Note: the PDK is modified. The flow below ran on ASAP7 with modified .lib files, in which the cells' delays, pin capacitances and power were randomly rescaled. The results are therefore not those of the original ASAP7. The other PDK files (.lef, .gds, wire RC) are unchanged.

<file path="src/rtl/conv3x3_mac_sequencer_pkg.sv">
// Shared constants and state encoding for the 3x3 convolution MAC sequencer.
package conv_pkg;

    localparam int PIX_W  = 8;
    localparam int KTAPS  = 9;
    localparam int COEF_W = PIX_W + 1;
    localparam int ACC_W  = 2 * (PIX_W + 1) + 4;

    typedef enum logic [1:0] {
        IDLE  = 2'd0,
        ACCUM = 2'd1,
        OUT   = 2'd2
    } state_t;

endpackage

</file>
<file path="src/rtl/conv3x3_mac_sequencer_mac.sv">
// Combinational multiply-accumulate: Sum = Accum + Mult1 * Mult2 (all signed).
module mac #(
    parameter int MULT_SIZE  = 9,
    parameter int ACCUM_SIZE = 22
) (
    input  logic signed [MULT_SIZE-1:0]  Mult1,
    input  logic signed [MULT_SIZE-1:0]  Mult2,
    input  logic signed [ACCUM_SIZE-1:0] Accum,
    output logic signed [ACCUM_SIZE-1:0] Sum
);

    logic signed [2*MULT_SIZE-1:0] product;

    // Full-precision product, sign-extended into the accumulator width
    always_comb begin
        product = Mult1 * Mult2;
        Sum     = Accum + {{(ACCUM_SIZE-2*MULT_SIZE){product[2*MULT_SIZE-1]}}, product};
    end

endmodule

</file>
<file path="src/rtl/conv3x3_mac_sequencer.sv">
// 3x3 window convolution: one window per transfer, nine taps stepped serially
// through a single MAC. Runtime-writable coefficient bank is snapshotted per window.
// Optional macro CONV_SATURATE_EN: clamp the result to 0..2^PIX_W-1 instead of wrapping.
//
// state | meaning
// IDLE  | ready for a window
// ACCUM | stepping taps 0..8 through the MAC
// OUT   | result presented, waiting for OutReady_i
module conv3x3_mac_sequencer
    import conv_pkg::*;
(
    input  logic                     Clk_i,
    input  logic                     Rst_i,
    input  logic [KTAPS*PIX_W-1:0]   InData_i,
    input  logic                     InValid_i,
    output logic                     InReady_o,
    output logic [PIX_W-1:0]         OutData_o,
    output logic                     OutValid_o,
    input  logic                     OutReady_i,
    input  logic                     CoefWe_i,
    input  logic [3:0]               CoefAddr_i,
    input  logic signed [COEF_W-1:0] CoefData_i,
    output logic                     Busy_o
);

    state_t                    state_q, state_d;
    logic signed [ACC_W-1:0]   acc_q;
    logic signed [ACC_W-1:0]   mac_sum;
    logic [3:0]                idx_q;
    logic [PIX_W-1:0]          win_q  [KTAPS];
    logic signed [COEF_W-1:0]  bank_q [KTAPS];
    logic signed [COEF_W-1:0]  snap_q [KTAPS];
    logic                      accept;
    logic [PIX_W-1:0]          pix_map;

    assign accept = InValid_i && (state_q == IDLE);

    mac #(
        .MULT_SIZE  (COEF_W),
        .ACCUM_SIZE (ACC_W)
    ) u_mac (
        .Mult1 ($signed({1'b0, win_q[idx_q]})),
        .Mult2 (snap_q[idx_q]),
        .Accum (acc_q),
        .Sum   (mac_sum)
    );

    // State register
    always_ff @(posedge Clk_i) begin
        if (Rst_i) state_q <= IDLE;
        else       state_q <= state_d;
    end

    // Next-state logic
    always_comb begin
        state_d = state_q;
        case (state_q)
            IDLE:    if (accept) state_d = ACCUM;
            ACCUM:   if (idx_q == 4'(KTAPS-1)) state_d = OUT;
            OUT:     if (OutReady_i) state_d = IDLE;
            default: state_d = IDLE;
        endcase
    end

    // Datapath: coefficient bank, window/snapshot capture, tap stepping
    always_ff @(posedge Clk_i) begin
        if (Rst_i) begin
            acc_q <= '0;
            idx_q <= '0;
            for (int k = 0; k < KTAPS; k++) begin
                win_q[k]  <= '0;
                bank_q[k] <= '0;
                snap_q[k] <= '0;
            end
        end else begin
            // Snapshot below reads bank_q before this write lands, so a write on
            // the acceptance cycle only affects the next window.
            if (CoefWe_i && (CoefAddr_i < 4'(KTAPS)))
                bank_q[CoefAddr_i] <= CoefData_i;
            case (state_q)
                IDLE: begin
                    if (accept) begin
                        for (int k = 0; k < KTAPS; k++) begin
                            win_q[k]  <= InData_i[k*PIX_W +: PIX_W];
                            snap_q[k] <= bank_q[k];
                        end
                        acc_q <= '0;
                        idx_q <= '0;
                    end
                end
                ACCUM: begin
                    acc_q <= mac_sum;
                    idx_q <= (idx_q == 4'(KTAPS-1)) ? 4'd0 : idx_q + 4'd1;
                end
                default: ;
            endcase
        end
    end

    // Map the signed accumulator onto an output pixel
    always_comb begin
`ifdef CONV_SATURATE_EN
        if (acc_q[ACC_W-1])                 pix_map = '0;
        else if (|acc_q[ACC_W-2:PIX_W])     pix_map = '1;
        else                                pix_map = acc_q[PIX_W-1:0];
`else
        pix_map = acc_q[PIX_W-1:0];
`endif
    end

    // Outputs decoded from state
    always_comb begin
        InReady_o  = (state_q == IDLE);
        OutValid_o = (state_q == OUT);
        Busy_o     = (state_q == ACCUM) || (state_q == OUT);
        OutData_o  = (state_q == OUT) ? pix_map : '0;
    end

endmodule

</file>
<file path="config.mk">
export PLATFORM = asap7
export DESIGN_NAME = conv3x3_mac_sequencer
export DESIGN_NICKNAME = d
export VERILOG_FILES = /design/src/rtl/conv3x3_mac_sequencer_pkg.sv /design/src/rtl/conv3x3_mac_sequencer_mac.sv /design/src/rtl/conv3x3_mac_sequencer.sv
export SDC_FILE = /design/constraint.sdc
export NUM_CORES = 1
export LEC_CHECK = 0
export ABC_CLOCK_PERIOD_IN_PS = 930
export BC_NLDM_LIB_FILES = /design/modified/asap7sc7p5t_AO_RVT_FF_nldm_211120.lib /design/modified/asap7sc7p5t_INVBUF_RVT_FF_nldm_220122.lib /design/modified/asap7sc7p5t_OA_RVT_FF_nldm_211120.lib /design/modified/asap7sc7p5t_SIMPLE_RVT_FF_nldm_211120.lib /design/modified/asap7sc7p5t_SEQ_RVT_FF_nldm_220123.lib
export BUFFER_PORTS_ARGS = -buffer_cell BUFx2_ASAP7_75t_R
export CORE_ASPECT_RATIO = 0.5
export CORE_MARGIN = 1
export CORE_UTILIZATION = 60
export CORNER = BC
export DETAILED_ROUTE_END_ITERATION = 16
export PLACE_DENSITY = 0.81
export SYNTH_ARGS = -nofsm -noshare
export SYNTH_HDL_FRONTEND = slang
export SYNTH_HIERARCHICAL = 1
export SYNTH_MINIMUM_KEEP_SIZE = 0
export SYNTH_SLANG_ARGS = --single-unit
</file>
<file path="constraint.sdc">
# times in ps, capacitances in fF
create_clock -name Clk_i -period 930 [get_ports Clk_i]
set_clock_uncertainty 5 [all_clocks]
set_input_delay 186 -clock Clk_i [delete_from_list [all_inputs] [get_ports Clk_i]]
set_output_delay 186 -clock Clk_i [all_outputs]
set_load 0.5 [all_outputs]
</file>
<file path="asap7_excerpts/config.mk">
# Some lines of asap7/config.mk
# A value set with ?= is a default, which the design's own settings replace.
export DONT_USE_CELLS          = *x1p*_ASAP7* *xp*_ASAP7*
export DONT_USE_CELLS          += SDF* ICG*
export IO_PLACER_H             ?= M4
export IO_PLACER_V             ?= M5
export MIN_ROUTING_LAYER       ?= M2
export MIN_CLK_ROUTING_LAYER   ?= M4
export MAX_ROUTING_LAYER       ?= M7
</file>
<file path="asap7_excerpts/tech.lef">
# Some lines of asap7/lef/asap7_tech_1x_201209.lef
LAYER M2
  TYPE ROUTING ;
  DIRECTION HORIZONTAL ;
  WIDTH 0.018 ;
  PITCH 0.045 0.036 ;
END M2
LAYER M3
  TYPE ROUTING ;
  DIRECTION VERTICAL ;
  PITCH 0.036 ;
  WIDTH 0.018 ;
END M3
LAYER M4
  TYPE ROUTING ;
  DIRECTION HORIZONTAL ;
  PITCH 0.048 ;
  WIDTH 0.024 ;
END M4
LAYER M5
  TYPE ROUTING ;
  DIRECTION VERTICAL ;
  PITCH 0.048 ;
  WIDTH 0.024 ;
END M5
LAYER M6
  TYPE ROUTING ;
  DIRECTION HORIZONTAL ;
  PITCH 0.064 ;
  WIDTH 0.032 ;
END M6
LAYER M7
  TYPE ROUTING ;
  DIRECTION VERTICAL ;
  PITCH 0.064 ;
  WIDTH 0.032 ;
  TYPE ROUTING ;
  DIRECTION VERTICAL ;
END M7
# Some lines of asap7/lef/asap7sc7p5t_28_R_1x_220121a.lef
SITE asap7sc7p5t
  CLASS CORE ;
  SIZE 0.054 BY 0.270 ;
END asap7sc7p5t
</file>
<file path="asap7_excerpts/setRC.tcl">
# Some lines of asap7/setRC.tcl
# kohm/um and fF/um, for estimates until the routed wires are extracted.
set_layer_rc -layer M2 -resistance 4.62311E-02 -capacitance 1.84542E-01
set_layer_rc -layer M3 -resistance 3.63251E-02 -capacitance 1.53955E-01
set_layer_rc -layer M4 -resistance 2.03083E-02 -capacitance 1.89434E-01
set_layer_rc -layer M5 -resistance 1.93005E-02 -capacitance 1.71593E-01
set_layer_rc -layer M6 -resistance 1.18619E-02 -capacitance 1.76146E-01
set_layer_rc -layer M7 -resistance 1.25311E-02 -capacitance 1.47030E-01
set_wire_rc -signal -resistance 3.23151E-02 -capacitance 1.73323E-01
set_wire_rc -clock -resistance 5.13971E-02 -capacitance 1.44549E-01
</file>
<file path="asap7_excerpts/modified/cells.lib">
/* Modified .lib (not the original ASAP7 values) */
/* An excerpt, not the whole library; the values are the modified ones that the flow read. It holds,
   for a selection of cell families, the type with the most instances after synthesis of the first
   run. Some cells of the worst setup path after layout of the first run are included. Some of that
   path's arcs have their delay table, with only the index points near the path's slews and loads.
   Where several tables fit an arc's edges, the slowest sets its delay; tables that set no delay on
   this path are left out. Further tables are examples, with their first few index points only. All
   files have the units and conditions of the first. Other cells, attributes and tables are omitted.
   */
/* /design/modified/asap7sc7p5t_AO_RVT_FF_nldm_211120.lib (modified) */
library (asap7sc7p5t_AO_RVT_FF_nldm_211120) {
  delay_model : table_lookup;
  capacitive_load_unit (1,ff);
  leakage_power_unit : "1pW";
  time_unit : "1ps";
  voltage_unit : "1V";
  input_threshold_pct_fall : 50;
  input_threshold_pct_rise : 50;
  nom_voltage : 0.77;
  output_threshold_pct_fall : 50;
  output_threshold_pct_rise : 50;
  slew_lower_threshold_pct_fall : 10;
  slew_lower_threshold_pct_rise : 10;
  slew_upper_threshold_pct_fall : 90;
  slew_upper_threshold_pct_rise : 90;
  lu_table_template (delay_template_7x7_x1) {
    variable_1 : input_net_transition;
    variable_2 : total_output_net_capacitance;
  }
  cell (AO21x1_ASAP7_75t_R) {
    area : 0.08748;
    leakage_power () {
      value : 125.483;
    }
    pin (Y) {
      direction : output;
      function : "(A1 * A2) + (B)";
    }
    pin (A1) {
      direction : input;
      capacitance : 0.601408;
    }
    pin (A2) {
      direction : input;
      capacitance : 0.615148;
    }
    pin (B) {
      direction : input;
      capacitance : 0.615429;
    }
  }
  cell (AOI211x1_ASAP7_75t_R) {
    area : 0.17496;
    pin (Y) {
      direction : output;
      function : "(!A1 * !B * !C) + (!A2 * !B * !C)";
      timing () {
        related_pin : "C";
        timing_sense : negative_unate;
        timing_type : combinational;
        when : "(!A1 * A2 * !B)";
        cell_rise (delay_template_7x7_x1) {
          index_1 ("10, 20");
          index_2 ("0.72, 1.44");
          values ( \
            "10.4338, 13.4339", \
            "13.0133, 16.4664" \
          );
        }
      }
    }
    pin (A1) {
      direction : input;
      capacitance : 0.888297;
    }
    pin (A2) {
      direction : input;
      capacitance : 0.96709;
    }
    pin (B) {
      direction : input;
      capacitance : 0.945821;
    }
    pin (C) {
      direction : input;
      capacitance : 1.02789;
    }
  }
}
/* /design/modified/asap7sc7p5t_INVBUF_RVT_FF_nldm_220122.lib (modified) */
library (asap7sc7p5t_INVBUF_RVT_FF_nldm_211120) {
  lu_table_template (delay_template_7x7_x1) {
    variable_1 : input_net_transition;
    variable_2 : total_output_net_capacitance;
  }
  cell (BUFx2_ASAP7_75t_R) {
    area : 0.0729;
    leakage_power () {
      value : 70.4527;
    }
    pin (Y) {
      direction : output;
      function : "A";
      timing () {
        related_pin : "A";
        timing_sense : positive_unate;
        timing_type : combinational;
        cell_rise (delay_template_7x7_x1) {
          index_1 ("5, 10, 20");
          index_2 ("1.44, 2.88");
          values ( \
            "10.0097, 11.8137", \
            "11.2125, 13.0119", \
            "13.344, 15.1322" \
          );
        }
      }
    }
    pin (A) {
      direction : input;
      capacitance : 0.675139;
    }
  }
  cell (INVx1_ASAP7_75t_R) {
    area : 0.04374;
    leakage_power () {
      value : 25.4406;
    }
    pin (Y) {
      direction : output;
      function : "!A";
    }
    pin (A) {
      direction : input;
      capacitance : 0.717902;
    }
  }
  cell (INVx4_ASAP7_75t_R) {
    area : 0.08748;
    pin (Y) {
      direction : output;
      function : "!A";
      timing () {
        related_pin : "A";
        timing_sense : negative_unate;
        timing_type : combinational;
        cell_fall (delay_template_7x7_x1) {
          index_1 ("160, 320");
          index_2 ("23.04, 46.08");
          values ( \
            "32.937, 49.8549", \
            "42.2341, 64.8234" \
          );
        }
      }
    }
    pin (A) {
      direction : input;
      capacitance : 2.72297;
    }
  }
}
/* /design/modified/asap7sc7p5t_OA_RVT_FF_nldm_211120.lib (modified) */
library (asap7sc7p5t_OA_RVT_FF_nldm_211120) {
  lu_table_template (delay_template_7x7_x1) {
    variable_1 : input_net_transition;
    variable_2 : total_output_net_capacitance;
  }
  power_lut_template (power_template_7x7_x1) {
    variable_1 : input_transition_time;
    variable_2 : total_output_net_capacitance;
  }
  cell (OAI22x1_ASAP7_75t_R) {
    area : 0.1458;
    leakage_power () {
      value : 109.271;
    }
    pin (Y) {
      direction : output;
      function : "(!A1 * !A2) + (!B1 * !B2)";
      timing () {
        related_pin : "A1";
        timing_sense : negative_unate;
        timing_type : combinational;
        when : "(!A2 * B1 * !B2)";
        cell_rise (delay_template_7x7_x1) {
          index_1 ("5, 10");
          index_2 ("0.72, 1.44, 2.88");
          values ( \
            "7.56298, 9.58385, 13.4807", \
            "8.67986, 10.6948, 14.6394" \
          );
        }
      }
      internal_power () {
        related_pin : "B2";
        when : "(!A1 * A2 * !B1)";
        rise_power (power_template_7x7_x1) {
          index_1 ("5, 10");
          index_2 ("0.72, 1.44");
          values ( \
            "0.473846, 0.475104", \
            "0.465727, 0.466115" \
          );
        }
      }
    }
    pin (A1) {
      direction : input;
      capacitance : 1.11381;
    }
    pin (A2) {
      direction : input;
      capacitance : 1.24173;
    }
    pin (B1) {
      direction : input;
      capacitance : 1.02708;
    }
    pin (B2) {
      direction : input;
      capacitance : 1.16181;
    }
  }
}
/* /design/modified/asap7sc7p5t_SIMPLE_RVT_FF_nldm_211120.lib (modified) */
library (asap7sc7p5t_SIMPLE_RVT_FF_nldm_250407) {
  lu_table_template (delay_template_7x7) {
    variable_1 : input_net_transition;
    variable_2 : total_output_net_capacitance;
  }
  power_lut_template (power_template_7x7) {
    variable_1 : input_transition_time;
    variable_2 : total_output_net_capacitance;
  }
  cell (AND2x2_ASAP7_75t_R) {
    area : 0.08748;
    cell_leakage_power : 110.581;
    leakage_power () {
      value : 110.581;
    }
    pin (Y) {
      direction : output;
      function : "(A * B)";
      timing () {
        related_pin : "B";
        timing_sense : positive_unate;
        timing_type : combinational;
        cell_rise (delay_template_7x7) {
          index_1 ("20, 40, 80");
          index_2 ("1.44, 2.88");
          values ( \
            "15.3127, 17.362", \
            "18.204, 20.2948", \
            "21.9653, 24.0944" \
          );
        }
      }
    }
    pin (A) {
      direction : input;
      capacitance : 0.616424;
    }
    pin (B) {
      direction : input;
      capacitance : 0.628942;
    }
  }
  cell (FAx1_ASAP7_75t_R) {
    area : 0.20412;
    cell_leakage_power : 187.605;
    leakage_power () {
      value : 187.605;
    }
    pin (CON) {
      direction : output;
      function : "(!A * !B) + (!A * !CI) + (!B * !CI)";
      internal_power () {
        related_pin : "CI";
        rise_power (power_template_7x7) {
          index_1 ("5, 10, 20");
          index_2 ("0.72, 1.44");
          values ( \
            "0.529968, 0.533618", \
            "0.522169, 0.527893", \
            "0.509897, 0.518245" \
          );
        }
      }
    }
    pin (SN) {
      direction : output;
      function : "(A * B * !CI) + (A * !B * CI) + (!A * B * CI) + (!A * !B * !CI)";
      timing () {
        related_pin : "B";
        timing_sense : positive_unate;
        timing_type : combinational;
        when : "(!A * CI)";
        cell_fall (delay_template_7x7) {
          index_1 ("20, 40, 80, 160");
          index_2 ("0.72, 1.44, 2.88");
          values ( \
            "33.019, 43.0834, 62.6904", \
            "39.0824, 49.5971, 69.4776", \
            "47.9249, 60.0711, 82.0676", \
            "60.5945, 74.8531, 100.613" \
          );
        }
      }
    }
    pin (A) {
      direction : input;
      capacitance : 2.26804;
    }
    pin (B) {
      direction : input;
      capacitance : 2.4886;
    }
    pin (CI) {
      direction : input;
      capacitance : 1.83293;
    }
  }
  cell (NAND2x1_ASAP7_75t_R) {
    area : 0.08748;
    cell_leakage_power : 108.804;
    leakage_power () {
      value : 108.804;
    }
    pin (Y) {
      direction : output;
      function : "(!A) + (!B)";
      timing () {
        related_pin : "A";
        timing_sense : negative_unate;
        timing_type : combinational;
        cell_rise (delay_template_7x7) {
          index_1 ("5, 10");
          index_2 ("0.72, 1.44");
          values ( \
            "8.29779, 10.4402", \
            "10.0516, 12.2068" \
          );
        }
      }
    }
    pin (A) {
      direction : input;
      capacitance : 1.07898;
    }
    pin (B) {
      direction : input;
      capacitance : 1.08055;
    }
  }
  cell (NOR2x1_ASAP7_75t_R) {
    area : 0.08748;
    cell_leakage_power : 59.176;
    leakage_power () {
      value : 59.176;
    }
    pin (Y) {
      direction : output;
      function : "(!A * !B)";
      timing () {
        related_pin : "A";
        timing_sense : negative_unate;
        timing_type : combinational;
        cell_rise (delay_template_7x7) {
          index_1 ("5, 10, 20");
          index_2 ("0.72, 1.44, 2.88");
          values ( \
            "5.49154, 7.02048, 10.0109", \
            "6.47794, 8.05568, 11.061", \
            "7.74874, 9.62984, 12.9693" \
          );
        }
      }
    }
    pin (A) {
      direction : input;
      capacitance : 1.1766;
    }
    pin (B) {
      direction : input;
      capacitance : 1.19253;
    }
  }
  cell (OR3x1_ASAP7_75t_R) {
    area : 0.08748;
    cell_leakage_power : 118.675;
    leakage_power () {
      value : 118.675;
    }
    pin (Y) {
      direction : output;
      function : "(A) + (B) + (C)";
      timing () {
        related_pin : "A";
        timing_sense : positive_unate;
        timing_type : combinational;
        cell_rise (delay_template_7x7) {
          index_1 ("5, 10");
          index_2 ("0.72, 1.44, 2.88");
          values ( \
            "6.59045, 7.96363, 10.5374", \
            "7.51885, 8.89376, 11.4725" \
          );
        }
      }
    }
    pin (A) {
      direction : input;
      capacitance : 0.673306;
    }
    pin (B) {
      direction : input;
      capacitance : 0.631583;
    }
    pin (C) {
      direction : input;
      capacitance : 0.665656;
    }
  }
  cell (TIELOx1_ASAP7_75t_R) {
    area : 0.04374;
    cell_leakage_power : 1.46794;
    leakage_power () {
      value : 1.46794;
    }
    pin (L) {
      direction : output;
      function : "0";
    }
  }
  cell (XNOR2x2_ASAP7_75t_R) {
    area : 0.16038;
    cell_leakage_power : 168.258;
    leakage_power () {
      value : 168.258;
    }
    pin (Y) {
      direction : output;
      function : "(A * B) + (!A * !B)";
      timing () {
        related_pin : "B";
        timing_sense : non_unate;
        timing_type : combinational;
        cell_rise (delay_template_7x7) {
          index_1 ("40, 80");
          index_2 ("1.44, 2.88, 5.76");
          values ( \
            "18.7493, 20.2682, 22.9965", \
            "22.2341, 23.7608, 26.4896" \
          );
        }
      }
    }
    pin (A) {
      direction : input;
      capacitance : 0.995661;
    }
    pin (B) {
      direction : input;
      capacitance : 0.933193;
    }
  }
}
/* /design/modified/asap7sc7p5t_SEQ_RVT_FF_nldm_220123.lib (modified) */
library (asap7sc7p5t_SEQ_RVT_FF_nldm_220123) {
  lu_table_template (delay_template_7x7) {
    variable_1 : input_net_transition;
    variable_2 : total_output_net_capacitance;
  }
  power_lut_template (passive_power_template_7x1) {
    variable_1 : input_transition_time;
  }
  cell (DFFHQNx1_ASAP7_75t_R) {
    area : 0.2916;
    leakage_power () {
      value : 120.558;
    }
    pin (QN) {
      direction : output;
      function : "IQN";
    }
    pin (CLK) {
      direction : input;
      capacitance : 0.54289;
      internal_power () {
        when : "(!D * !QN)";
        fall_power (passive_power_template_7x1) {
          index_1 ("5, 10, 20");
          values ( \
            "0.642345, 0.63716, 0.632546" \
          );
        }
      }
    }
    pin (D) {
      direction : input;
      capacitance : 0.646204;
    }
    ff (IQN,IQNN) {
      clocked_on : "CLK";
      next_state : "!D";
    }
  }
  cell (DFFHQNx2_ASAP7_75t_R) {
    area : 0.30618;
    pin (QN) {
      direction : output;
      function : "IQN";
      timing () {
        related_pin : "CLK";
        timing_sense : non_unate;
        timing_type : rising_edge;
        cell_rise (delay_template_7x7) {
          index_1 ("10, 20");
          index_2 ("46.08, 92.16");
          values ( \
            "116.154, 181.066", \
            "118.891, 183.807" \
          );
        }
      }
    }
    pin (CLK) {
      direction : input;
      capacitance : 0.542837;
    }
    pin (D) {
      direction : input;
      capacitance : 0.646415;
    }
    ff (IQN,IQNN) {
      clocked_on : "CLK";
      next_state : "!D";
    }
  }
}
</file>
Results with the modified .lib:
* Use of the excerpt's cells after synthesis of the first run
** Instances and area
- INVx1 :: number 296, area of all instances 12.947 µm²
- DFFHQNx1 :: number 266, area of all instances 77.566 µm²
- AND2x2 :: number 149, area of all instances 13.035 µm²
- OAI22x1 :: number 96, area of all instances 13.997 µm²
- AO21x1 :: number 90, area of all instances 7.873 µm²
- NAND2x1 :: number 70, area of all instances 6.124 µm²
- BUFx2 :: number 65, area of all instances 4.738 µm²
- FAx1 :: number 64, area of all instances 13.064 µm²
- XNOR2x2 :: number 55, area of all instances 8.821 µm²
- NOR2x1 :: number 50, area of all instances 4.374 µm²
- OR3x1 :: number 30, area of all instances 2.624 µm²
- AOI211x1 :: number 9, area of all instances 1.575 µm²
- INVx4 :: number 1, area of all instances 0.087 µm²
- TIELOx1 :: number 1, area of all instances 0.044 µm²
- other types (43) :: number 552, area of all instances 67.097 µm²
- total :: number 1794, area of all instances 233.965 µm²

* Cell delays on the worst setup path of the routed design of the first run
With extracted wires. A load is pins plus wire; the timer also models wire resistance, so a delay can differ from the table's value at that load.
** Launch
- Kind :: register -> register
- Clock arrival at the launching flip-flop :: 46.1 ps
** Arcs
- DFFHQNx2 :: timing arc CLK to QN, transitions rise to rise, input wire delay 0.0 ps, input transition 13.0 ps, fanout 63, output load 61.59 fF, cell delay 128.8 ps, output arrival 175.0 ps
- INVx4 :: timing arc A to Y, transitions rise to fall, input wire delay 17.0 ps, input transition 225.9 ps, fanout 32, output load 27.38 fF, cell delay 33.4 ps, output arrival 225.4 ps
- AO21x1 :: timing arc A1 to Y, transitions fall to fall, input wire delay 15.0 ps, input transition 79.4 ps, fanout 1, output load 1.55 fF, cell delay 33.0 ps, output arrival 273.3 ps
- AOI22x1 :: timing arc A2 to Y, transitions fall to rise, input wire delay 0.2 ps, input transition 13.3 ps, fanout 1, output load 1.13 fF, cell delay 12.4 ps, output arrival 285.9 ps
- AO32x2 :: timing arc A3 to Y, transitions rise to rise, input wire delay 0.2 ps, input transition 23.9 ps, fanout 10, output load 10.98 fF, cell delay 38.7 ps, output arrival 324.7 ps
- AND2x2 :: timing arc B to Y, transitions rise to rise, input wire delay 4.1 ps, input transition 46.8 ps, fanout 1, output load 2.31 fF, cell delay 20.1 ps, output arrival 348.8 ps
- FAx1 :: timing arc A to SN, transitions rise to fall, input wire delay 0.1 ps, input transition 9.8 ps, fanout 1, output load 2.63 fF, cell delay 56.2 ps, output arrival 405.1 ps
- FAx1 :: timing arc B to SN, transitions fall to fall, input wire delay 0.3 ps, input transition 60.4 ps, fanout 3, output load 2.68 fF, cell delay 72.5 ps, output arrival 477.9 ps
- XNOR2x2 :: timing arc B to Y, transitions fall to rise, input wire delay 0.3 ps, input transition 62.0 ps, fanout 4, output load 3.08 fF, cell delay 22.2 ps, output arrival 500.4 ps
- AND3x1 :: timing arc A to Y, transitions rise to rise, input wire delay 0.2 ps, input transition 10.2 ps, fanout 1, output load 2.54 fF, cell delay 19.1 ps, output arrival 519.7 ps
- FAx1 :: timing arc B to CON, transitions rise to fall, input wire delay 0.1 ps, input transition 16.6 ps, fanout 1, output load 0.76 fF, cell delay 17.1 ps, output arrival 536.9 ps
- INVx1 :: timing arc A to Y, transitions fall to rise, input wire delay 0.0 ps, input transition 20.8 ps, fanout 1, output load 2.36 fF, cell delay 10.5 ps, output arrival 547.4 ps
- FAx1 :: timing arc A to SN, transitions rise to fall, input wire delay 0.1 ps, input transition 13.8 ps, fanout 3, output load 2.94 fF, cell delay 61.4 ps, output arrival 608.9 ps
- AO21x1 :: timing arc A1 to Y, transitions fall to fall, input wire delay 0.3 ps, input transition 67.2 ps, fanout 2, output load 2.25 fF, cell delay 32.9 ps, output arrival 642.2 ps
- AOI211x1 :: timing arc C to Y, transitions fall to rise, input wire delay 0.2 ps, input transition 16.8 ps, fanout 1, output load 0.89 fF, cell delay 12.9 ps, output arrival 655.3 ps
- AO21x1 :: timing arc A2 to Y, transitions rise to rise, input wire delay 0.1 ps, input transition 17.5 ps, fanout 1, output load 1.14 fF, cell delay 17.6 ps, output arrival 673.0 ps
- XOR2x2 :: timing arc A to Y, transitions rise to rise, input wire delay 0.1 ps, input transition 10.9 ps, fanout 1, output load 0.80 fF, cell delay 16.1 ps, output arrival 689.2 ps
- INVx1 :: timing arc A to Y, transitions rise to fall, input wire delay 0.1 ps, input transition 4.7 ps, fanout 1, output load 1.21 fF, cell delay 4.1 ps, output arrival 693.3 ps
- OAI22x1 :: timing arc A1 to Y, transitions fall to rise, input wire delay 0.1 ps, input transition 5.5 ps, fanout 1, output load 0.73 fF, cell delay 7.7 ps, output arrival 701.1 ps
- AND2x2 :: timing arc B to Y, transitions rise to rise, input wire delay 0.1 ps, input transition 27.3 ps, fanout 1, output load 0.76 fF, cell delay 15.4 ps, output arrival 716.6 ps
** End of the path
- Arrival time :: 716.6 ps
- Data required time :: 966.9 ps
- Setup slack :: 250.2 ps

Results with the modified .lib:
==> results of run 1 <==
## metal layers
metal,GRT usage (%),up-vias
M1,-,4029
M2,26.7,5877
M3,21.8,707
M4,2.30,107
M5,2.43,2
M6,0,2
M7,0,-
## where the power goes
group	leakage [nW]	switching (mW)	total (mW)	internal (mW)
combinational	77.3	0.0649	0.108	0.0428
clock	3.32	0.129	0.236	0.106
sequential	30.8	0.0118	0.362	0.350
total	111	0.206	0.706	0.500
## cell type report
type | count | area (sq um)
sequential | 234 | 68.2
inverter | 168 | 7.41
multi-input combinational | 683 | 78.6
timing repair buffer | 103 | 7.98
tap | 84 | 2.45
clock buffer | 17 | 4.21
fill | 1281 | 95.1
## registers in the layout, indices dropped and copies added, names as in the netlist, named ones only
register / flops
state_q: 2
idx_q: 4
win_q: 72
acc_q: 8
bank_q: 72
snap_q: 72
## metrics by stage
stage	instance area, sq um	hold slack, ps
floorplan	163	30.3
global placement	164	31.4
detailed placement	165	31.7
CTS	169	30.4
global route	169	31.3
finish	169	28.7
## worst max-delay path, delay by kind of cell (launching register included)
kind | cells | cell delay, ps
AOI/OAI and AO/OA | 7 | 155
adders and majority gates | 4 | 207
and+or+nand+nor | 3 | 54
DFF | 1 | 129
buffers and inverters | 3 | 48
xor gates and xnor gates | 2 | 38
## how the worst max path moves through the flow
stage | start | endpoint | slack [ps] | cells past startpoint
after floorplan | flop | acc_q[7]$_SDFFE_PP0P_ | 382 | 22
after global placement | flop | acc_q[7]$_SDFFE_PP0P_ | 263 | 19
after detailed placement | flop | acc_q[7]$_SDFFE_PP0P_ | 256 | 19
after CTS | flop | acc_q[7]$_SDFFE_PP0P_ | 262 | 20
after global routing | flop | acc_q[7]$_SDFFE_PP0P_ | 235 | 19
final | flop | acc_q[7]$_SDFFE_PP0P_ | 250 | 19
==> impl_metrics.env, run 1 <==
export IMPL_status="completed"
export IMPL_cts_hold_buf=0
export IMPL_h_tree_depth=1
export IMPL_die_area_sq_um=346
export IMPL_setup_violations=0
export IMPL_drcViolationCount=0
export IMPL_path_clk_slew_ps=15
export IMPL_wl_per_cell_um=2.44
export IMPL_grt_usage_pct=10.9
export IMPL_worstPathMaxFanout=63
export IMPL_fin_ws_ps=250
export IMPL_drv_cap=0
export IMPL_drtAntennaViolNets=0
export IMPL_first_pass_iters=4
export IMPL_die_h_um=13.7
export IMPL_viasPerCell=8.32
export IMPL_place_gp_congestion=0.569
export IMPL_fp_dieW_um=25.3
export IMPL_fin_nets=1310
export IMPL_end_kind="flop"
export IMPL_final_min_clock_period_ps=680
export IMPL_hp_class="reg2reg"
export IMPL_cp_arrival_ps=717
export IMPL_dp_cells=1272
export IMPL_cts_tree="built"
export IMPL_rsz0062_at_grt="false"
export IMPL_wl_m3_um=1470
export IMPL_ys_warn_count=47
export IMPL_fin_cells=1289
export IMPL_cts_inserted_buffers=11
export IMPL_slew_viol_final=0
export IMPL_final_common_cell="DFFHQNx1"
export IMPL_p_leak_nw=111
export IMPL_vdd_drop_max_mv=2.29
export IMPL_clockRootBuffer="BUFx8"
export IMPL_powerDensity_nw_per_um2=4180
export IMPL_vias=10700
export IMPL_cp_slowest_cell="DFFHQNx2"
export IMPL_ctsLongestPathBuffers=3
export IMPL_crit_type="reg2reg"
export IMPL_placementRows=42
export IMPL_rrSetupSlack_ps=250
export IMPL_drtIter0Drc=240
export IMPL_insertion_delay_ps=49
export IMPL_grt_max_degree=79
export IMPL_crit_chain="INVx4 -> AO21x1 -> AOI22x1 -> AO32x2 -> AND2x2 -> FAx1 -> FAx1 -> XNOR2x2 -> AND3x1 -> FAx1 -> INVx1 -> FAx1 -> AO21x1 -> AOI211x1 -> AO21x1 -> XOR2x2 -> INVx1 -> OAI22x1 -> AND2x2"
export IMPL_worstHoldStart="bank_q[1][1]$_SDFFCE_PN0P_"
export IMPL_gr_total_overflow=0
export IMPL_coreArea_sq_um=264
export IMPL_slew_headroom_pct=28.9
export IMPL_syn_cell_area_sq_um=163
export IMPL_clkSinkCount=234
export IMPL_timing_final_crit_share_pct=73.1
export IMPL_cts_resized=0
export IMPL_start_util_pct=61.9
export IMPL_syn2layout_area_growth_pct=3.31
export IMPL_fin_util_pct=64.0
export IMPL_syn_area_per_cell_sq_um=0.137
export IMPL_drt_m2_wl_um=1200
export IMPL_dpl_worst_slack_ps=256
export IMPL_hpwl_um=2160
export IMPL_cp_common_cell="FAx1"
export IMPL_fin_total_pwr_mw=0.706
export IMPL_holdPathEnd="snap_q[1][1]$_SDFFCE_PN0P_"
export IMPL_hold_violations=0
export IMPL_critPathLaunchType="flop"
export IMPL_fin_tns_setup_ps=0
export IMPL_worstMarginPinSlew_ps=228
export IMPL_holdPathStages=1
export IMPL_cts_setup_buffers=0
export IMPL_io_buffers=99
export IMPL_worstPathRequired_ps=967
export IMPL_final_cell_mix="DFFHQNx1 (233), INVx1 (166), BUFx2 (100)"
export IMPL_grt_pass1_wl_um=4930
export IMPL_timing_rr_end="acc_q[7]$_SDFFE_PP0P_"
export IMPL_fmax_mhz=1470
export IMPL_first_global_vias=9803
export IMPL_rr_worst_depth=19
export IMPL_diodes=0
export IMPL_drive_above_1_share_pct=30.5
export IMPL_wl_m4_um=361
export IMPL_max_stage_delay_ps=129
export IMPL_netlist_instances=1189
export IMPL_pin_count=101
export IMPL_routed_wl_um=3150
No activity file was read; power rests on OpenSTA's default activity.
==> inputs of run 2 (changes only) <==
--- a/config.mk
+++ b/config.mk
@@ -5,15 +5,15 @@
 export SDC_FILE = /design/constraint.sdc
 export NUM_CORES = 1
 export LEC_CHECK = 0
-export ABC_CLOCK_PERIOD_IN_PS = 930
+export ABC_CLOCK_PERIOD_IN_PS = 580
 export BC_NLDM_LIB_FILES = /design/modified/asap7sc7p5t_AO_RVT_FF_nldm_211120.lib /design/modified/asap7sc7p5t_INVBUF_RVT_FF_nldm_220122.lib /design/modified/asap7sc7p5t_OA_RVT_FF_nldm_211120.lib /design/modified/asap7sc7p5t_SIMPLE_RVT_FF_nldm_211120.lib /design/modified/asap7sc7p5t_SEQ_RVT_FF_nldm_220123.lib
 export BUFFER_PORTS_ARGS = -buffer_cell BUFx2_ASAP7_75t_R
 export CORE_ASPECT_RATIO = 0.5
 export CORE_MARGIN = 1
-export CORE_UTILIZATION = 60
+export CORE_UTILIZATION = 56
 export CORNER = BC
 export DETAILED_ROUTE_END_ITERATION = 16
-export PLACE_DENSITY = 0.81
+export PLACE_DENSITY = 0.79
 export SYNTH_ARGS = -nofsm -noshare
 export SYNTH_HDL_FRONTEND = slang
 export SYNTH_HIERARCHICAL = 1
==> constraint.sdc (replaced) <==
# times in ps, capacitances in fF
create_clock -name Clk_i -period 580 [get_ports Clk_i]
set_clock_uncertainty 5 [all_clocks]
set_input_delay 116 -clock Clk_i [delete_from_list [all_inputs] [get_ports Clk_i]]
set_output_delay 116 -clock Clk_i [all_outputs]
set_load 0.5 [all_outputs]
Results with the modified .lib:
==> impl_metrics.env, run 2 (synthesis gave the netlist of run 1 again) <==
export IMPL_max_stage_delay_ps=64
export IMPL_drive_above_1_share_pct=31.3
export IMPL_cp_common_cell="FAx1"
export IMPL_io_buffers=99
export IMPL_syn2layout_area_growth_pct=4.05
export IMPL_clkSinkCount=234
export IMPL_final_min_clock_period_ps=558
export IMPL_clockRootBuffer="BUFx8"
export IMPL_start_util_pct=57.1
export IMPL_ctsLongestPathBuffers=3
export IMPL_slew_headroom_pct=45.2
export IMPL_fin_util_pct=59.4
export IMPL_hold_violations=0
export IMPL_hpwl_um=2200
export IMPL_pwr_share_comb_pct=16.1
export IMPL_wl_m4_um=292
export IMPL_die_area_sq_um=368
export IMPL_die_h_um=14.1
export IMPL_path_clk_slew_ps=24
export IMPL_drtIter0Drc=270
export IMPL_worstMarginPinSlew_ps=175
export IMPL_final_common_cell="DFFHQNx1"
export IMPL_worstPathMaxFanout=17
export IMPL_fmax_mhz=1790
export IMPL_fin_nets=1325
export IMPL_vias=10800
export IMPL_place_gp_congestion=0.583
export IMPL_cp_slowest_cell="FAx1"
export IMPL_grt_pass1_wl_um=4850
export IMPL_p_sw_mw=0.330
export IMPL_drv_cap=0
export IMPL_worstPathRequired_ps=617
export IMPL_timing_final_crit_share_pct=96.3
export IMPL_gr_total_overflow=0
export IMPL_dp_cells=1288
export IMPL_wl_m3_um=1490
export IMPL_grt_max_degree=79
export IMPL_hp_class="reg2reg"
export IMPL_drt_m2_wl_um=1230
export IMPL_crit_chain="BUFx3 -> INVx1 -> OA211x2 -> OR3x1 -> AO32x2 -> NAND2x1 -> FAx1 -> FAx1 -> XOR2x2 -> FAx1 -> INVx1 -> FAx1 -> BUFx3 -> AO21x1 -> AOI211x1 -> AO21x1 -> XOR2x2 -> INVx1 -> OAI22x1 -> AND2x2"
export IMPL_power_share_clock_pct=32.3
export IMPL_rsz0062_at_grt="false"
export IMPL_fin_cells=1307
export IMPL_fp_dieW_um=26.2
export IMPL_wl_per_cell_um=2.39
export IMPL_fillers=1381
export IMPL_drcViolationCount=0
export IMPL_pin_count=101
export IMPL_cts_inserted_buffers=11
export IMPL_fin_tns_setup_ps=0
export IMPL_intPower_mw=0.789
export IMPL_first_pass_iters=4
export IMPL_vdd_drop_max_mv=2.63
export IMPL_p_leak_nw=113
export IMPL_cp_arrival_ps=595
export IMPL_setup_violations=0
export IMPL_diodes=0
export IMPL_first_global_vias=9822
export IMPL_p_sw_share_pct=29.5
export IMPL_p_seq_share_pct=51.5
export IMPL_placementRows=44
export IMPL_dpl_worst_slack_ps=13.5
export IMPL_powerDensity_nw_per_um2=6580
export IMPL_viasPerCell=8.26
export IMPL_slew_viol_final=0
export IMPL_worstHoldStart="bank_q[4][4]$_SDFFCE_PN0P_"
export IMPL_fin_ws_ps=21.6
export IMPL_critPathLaunchType="flop"
export IMPL_routed_wl_um=3130
export IMPL_end_kind="flop"
export IMPL_seq_area_sq_um=68.2
export IMPL_insertion_delay_ps=52
export IMPL_multi_input_area_sq_um=78.6
export IMPL_coreArea_sq_um=286
export IMPL_h_tree_depth=1
export IMPL_crit_type="reg2reg"
export IMPL_drtAntennaViolNets=0
export IMPL_cts_tree="built"
export IMPL_grt_usage_pct=10.1
export IMPL_largest_registers="bank_q: 72 flops, snap_q: 72 flops, win_q: 72 flops"
export IMPL_final_cell_mix="DFFHQNx1 (233), INVx1 (166), BUFx2 (101)"
export IMPL_status="completed"
-- run 2: cell count changes in the layout (fill, tap and decap cells not counted) --
| cell | delta |
|---|---|
| BUFx2 | +1 |
| BUFx6f | +2 |
| BUFx3 | +13 |
| BUFx12 | -1 |
| BUFx8 | -1 |
-- run 2: path summary, 6_finish.rpt --
| path | depth (start not counted) | slack [ps] | end |
|---|---|---|---|
| max | 20 | 22 | acc_q[7]$_SDFFE_PP0P_ |
| min | 1 | 29 | snap_q[4][4]$_SDFFCE_PN0P_ |
| max reg2reg | 20 | 22 | acc_q[7]$_SDFFE_PP0P_ |
| min reg2reg | 1 | 29 | snap_q[4][4]$_SDFFCE_PN0P_ |
-- run 2: cell type report --
type	count	share of cell area, %
Inverter	168	4.35
Multi-Input combinational cell	683	46.2
Sequential cell	234	40.1
Timing Repair Buffer	118	5.53
Clock buffer	16	2.28
Tap cell	88	1.51
-- run 2: worst max-delay path: cells and delay by family (launching register included) --
family                     cells  cell delay [ps]
buffers and inverters          5               70
xor gates and xnor gates       2               37
AOI/OAI and AO/OA              6              139
DFF                            1               45
and+or+nand+nor                3               54
adders and majority gates      4              194
-- run 2: power by group through the flow --
stage	Clock [mW]	Sequential, mW	Combinational, mW
floorplan	0	0.592	0.157
global placement	0	0.595	0.174
detailed placement	0	0.595	0.177
CTS	0.362	0.579	0.178
global route	0.376	0.577	0.188
finish	0.362	0.576	0.180
-- run 2: per-layer routing --
metal | up-vias | share of wire (%) | track usage (%)
M1 | 4059 | - | -
M2 | 5954 | 39 | 24.9
M3 | 664 | 48 | 20.2
M4 | 116 | 9.3 | 1.86
M5 | 0 | 3.6 | 2.17
M6 | 0 | 0 | 0
M7 | - | 0 | 0
-- run 2: what timing repair did --
item / in CTS / in global routing
setup endpoints to repair: 0 / 1
resized for setup: 0 / 0
setup buffers: 0 / 3
hold buffers: 0 / 0
-- run 2: stage by stage --
stage	hold slack (ps)	power, mW	cell area (sq um)
after CTS	31.5	1.12	170
after detailed placement	31.6	0.772	166
after global routing	30.9	1.14	170
after global placement	31.2	0.768	165
final	28.9	1.12	170
after floorplan	30.3	0.750	163
==> inputs of run 3 (changes only) <==
--- a/config.mk
+++ b/config.mk
@@ -8,7 +8,6 @@
 export ABC_CLOCK_PERIOD_IN_PS = 580
 export BC_NLDM_LIB_FILES = /design/modified/asap7sc7p5t_AO_RVT_FF_nldm_211120.lib /design/modified/asap7sc7p5t_INVBUF_RVT_FF_nldm_220122.lib /design/modified/asap7sc7p5t_OA_RVT_FF_nldm_211120.lib /design/modified/asap7sc7p5t_SIMPLE_RVT_FF_nldm_211120.lib /design/modified/asap7sc7p5t_SEQ_RVT_FF_nldm_220123.lib
 export BUFFER_PORTS_ARGS = -buffer_cell BUFx2_ASAP7_75t_R
-export CORE_ASPECT_RATIO = 0.5
 export CORE_MARGIN = 1
 export CORE_UTILIZATION = 56
 export CORNER = BC
Results with the modified .lib:
==> impl_metrics.env, run 3 (synthesis gave the netlist of run 1 again) <==
export IMPL_status="completed"
export IMPL_ctsLongestPathBuffers=3
export IMPL_fillers=1426
export IMPL_routed_wl_um=3130
export IMPL_worstMarginPinSlew_ps=175
export IMPL_clkSinkCount=234
export IMPL_p_leak_nw=114
export IMPL_diodes=0
export IMPL_timing_final_crit_share_pct=96.0
export IMPL_final_common_cell="DFFHQNx1"
export IMPL_insertion_delay_ps=58
export IMPL_drv_cap=0
export IMPL_drtAntennaViolNets=0
export IMPL_wl_per_cell_um=2.28
export IMPL_critPathLaunchType="flop"
export IMPL_fmax_mhz=1800
export IMPL_setup_violations=0
export IMPL_wl_m4_um=272
export IMPL_viasPerCell=7.75
export IMPL_hpwl_um=2130
export IMPL_worstPathMaxFanout=17
export IMPL_drcViolationCount=0
export IMPL_syn2layout_area_growth_pct=6.40
export IMPL_rsz0062_at_grt="false"
export IMPL_fin_util_pct=61.1
export IMPL_dp_cells=1323
export IMPL_clockRootBuffer="BUFx4"
export IMPL_cts_inserted_buffers=25
export IMPL_grt_max_degree=79
export IMPL_worstPathRequired_ps=622
export IMPL_drt_m2_wl_um=1210
export IMPL_die_h_um=19.1
export IMPL_first_global_vias=9581
export IMPL_fin_tns_setup_ps=0
export IMPL_largest_registers="bank_q: 72 flops, snap_q: 72 flops, win_q: 72 flops"
export IMPL_drtIter0Drc=253
export IMPL_fin_ws_ps=23.1
export IMPL_wl_m3_um=1540
export IMPL_start_util_pct=57.4
export IMPL_slew_viol_final=0
export IMPL_fin_cells=1370
export IMPL_final_cell_mix="DFFHQNx1 (233), INVx1 (166), BUFx2 (106)"
export IMPL_final_min_clock_period_ps=557
export IMPL_end_kind="flop"
export IMPL_grt_usage_pct=10.3
export IMPL_first_pass_iters=6
export IMPL_io_buffers=99
export IMPL_die_area_sq_um=364
export IMPL_fin_nets=1337
export IMPL_dpl_worst_slack_ps=-0.584
export IMPL_path_clk_slew_ps=12
export IMPL_slew_headroom_pct=45.3
export IMPL_grt_pass1_wl_um=4920
export IMPL_hold_violations=0
export IMPL_worstHoldStart="bank_q[1][6]$_SDFFCE_PN0P_"
export IMPL_vias=10600
export IMPL_cp_arrival_ps=599
export IMPL_cts_tree="built"
export IMPL_pin_count=101
export IMPL_place_gp_congestion=0.573
export IMPL_cts_resized=0
export IMPL_coreArea_sq_um=285
export IMPL_drive_above_1_share_pct=32.7
export IMPL_h_tree_depth=1
export IMPL_placementRows=62
export IMPL_crit_type="reg2reg"
export IMPL_seq_area_sq_um=68.2
export IMPL_powerDensity_nw_per_um2=7070
export IMPL_gr_total_overflow=0
export IMPL_fin_total_pwr_mw=1.23
export IMPL_fp_dieW_um=19.1
export IMPL_multi_input_area_sq_um=78.6
export IMPL_hp_class="reg2reg"
export IMPL_vdd_drop_max_mv=3.16
[run 3: changes by cell type in the layout (fill, tap and decap cells not counted)]
cell / delta
BUFx8: +22
BUFx16f: -8
BUFx2: +5
BUFx12: +3
BUFx4: +3
INVx3: +3
BUFx3: -2
INVx4: +1
[run 3: area by class of cell]
class / instances / area share, %
Timing Repair Buffer: 116 / 5.31
Inverter: 168 / 4.26
Clock inverter: 4 / 0.176
Sequential cell: 234 / 39.2
Clock buffer: 41 / 3.76
Multi-Input combinational cell: 683 / 45.2
Tap cell: 124 / 2.08
[run 3: metal layers]
layer	global-route usage (%)	share of wire (%)
M4	1.92	8.7
M5	2.17	3.1
M2	24.7	39
M3	21.1	49
M7	0	0
M6	0	0
[run 3: worst paths after layout]
kind,depth (start not counted),slack (ps),end
max,20,23,acc_q[7]$_SDFFE_PP0P_
min reg2reg,1,29,snap_q[1][6]$_SDFFCE_PN0P_
min,1,29,snap_q[1][6]$_SDFFCE_PN0P_
max reg2reg,20,23,acc_q[7]$_SDFFE_PP0P_
[run 3: per-stage QoR]
stage	hold slack, ps	instance area (sq um)
after floorplan	30.3	163
after global placement	31.3	166
after detailed placement	31.5	167
after CTS	29.8	174
after global routing	30.4	174
final	29.2	174
[run 3: timing repair]
item | in CTS | in global routing
hold buffers | 0 | 0
setup buffers | 0 | 2
setup endpoints to repair | 0 | 1
[run 3: report_power, final]
part / total, mW / switching (mW) / internal (mW) / leakage (nW)
combinational: 0.177 / 0.107 / 0.0702 / 78.9
clock: 0.473 / 0.229 / 0.244 / 4.73
sequential: 0.580 / 0.0156 / 0.565 / 30.8
total: 1.23 / 0.352 / 0.878 / 114
[run 3: worst max-delay path, cell delays in order (launching register included)]
cell and delay (ps):
DFFHQNx1 60, INVx1 33, OA211x2 43, OR3x1 14, AO32x2 39, NAND2x1 20
FAx1 60, FAx1 48, BUFx3 16, XOR2x2 18, FAx1 33, INVx1 11
FAx1 34, BUFx3 15, AO21x1 20, AOI211x1 12, AO21x1 17, XOR2x2 16
INVx1 4, OAI22x1 8, AND2x2 15
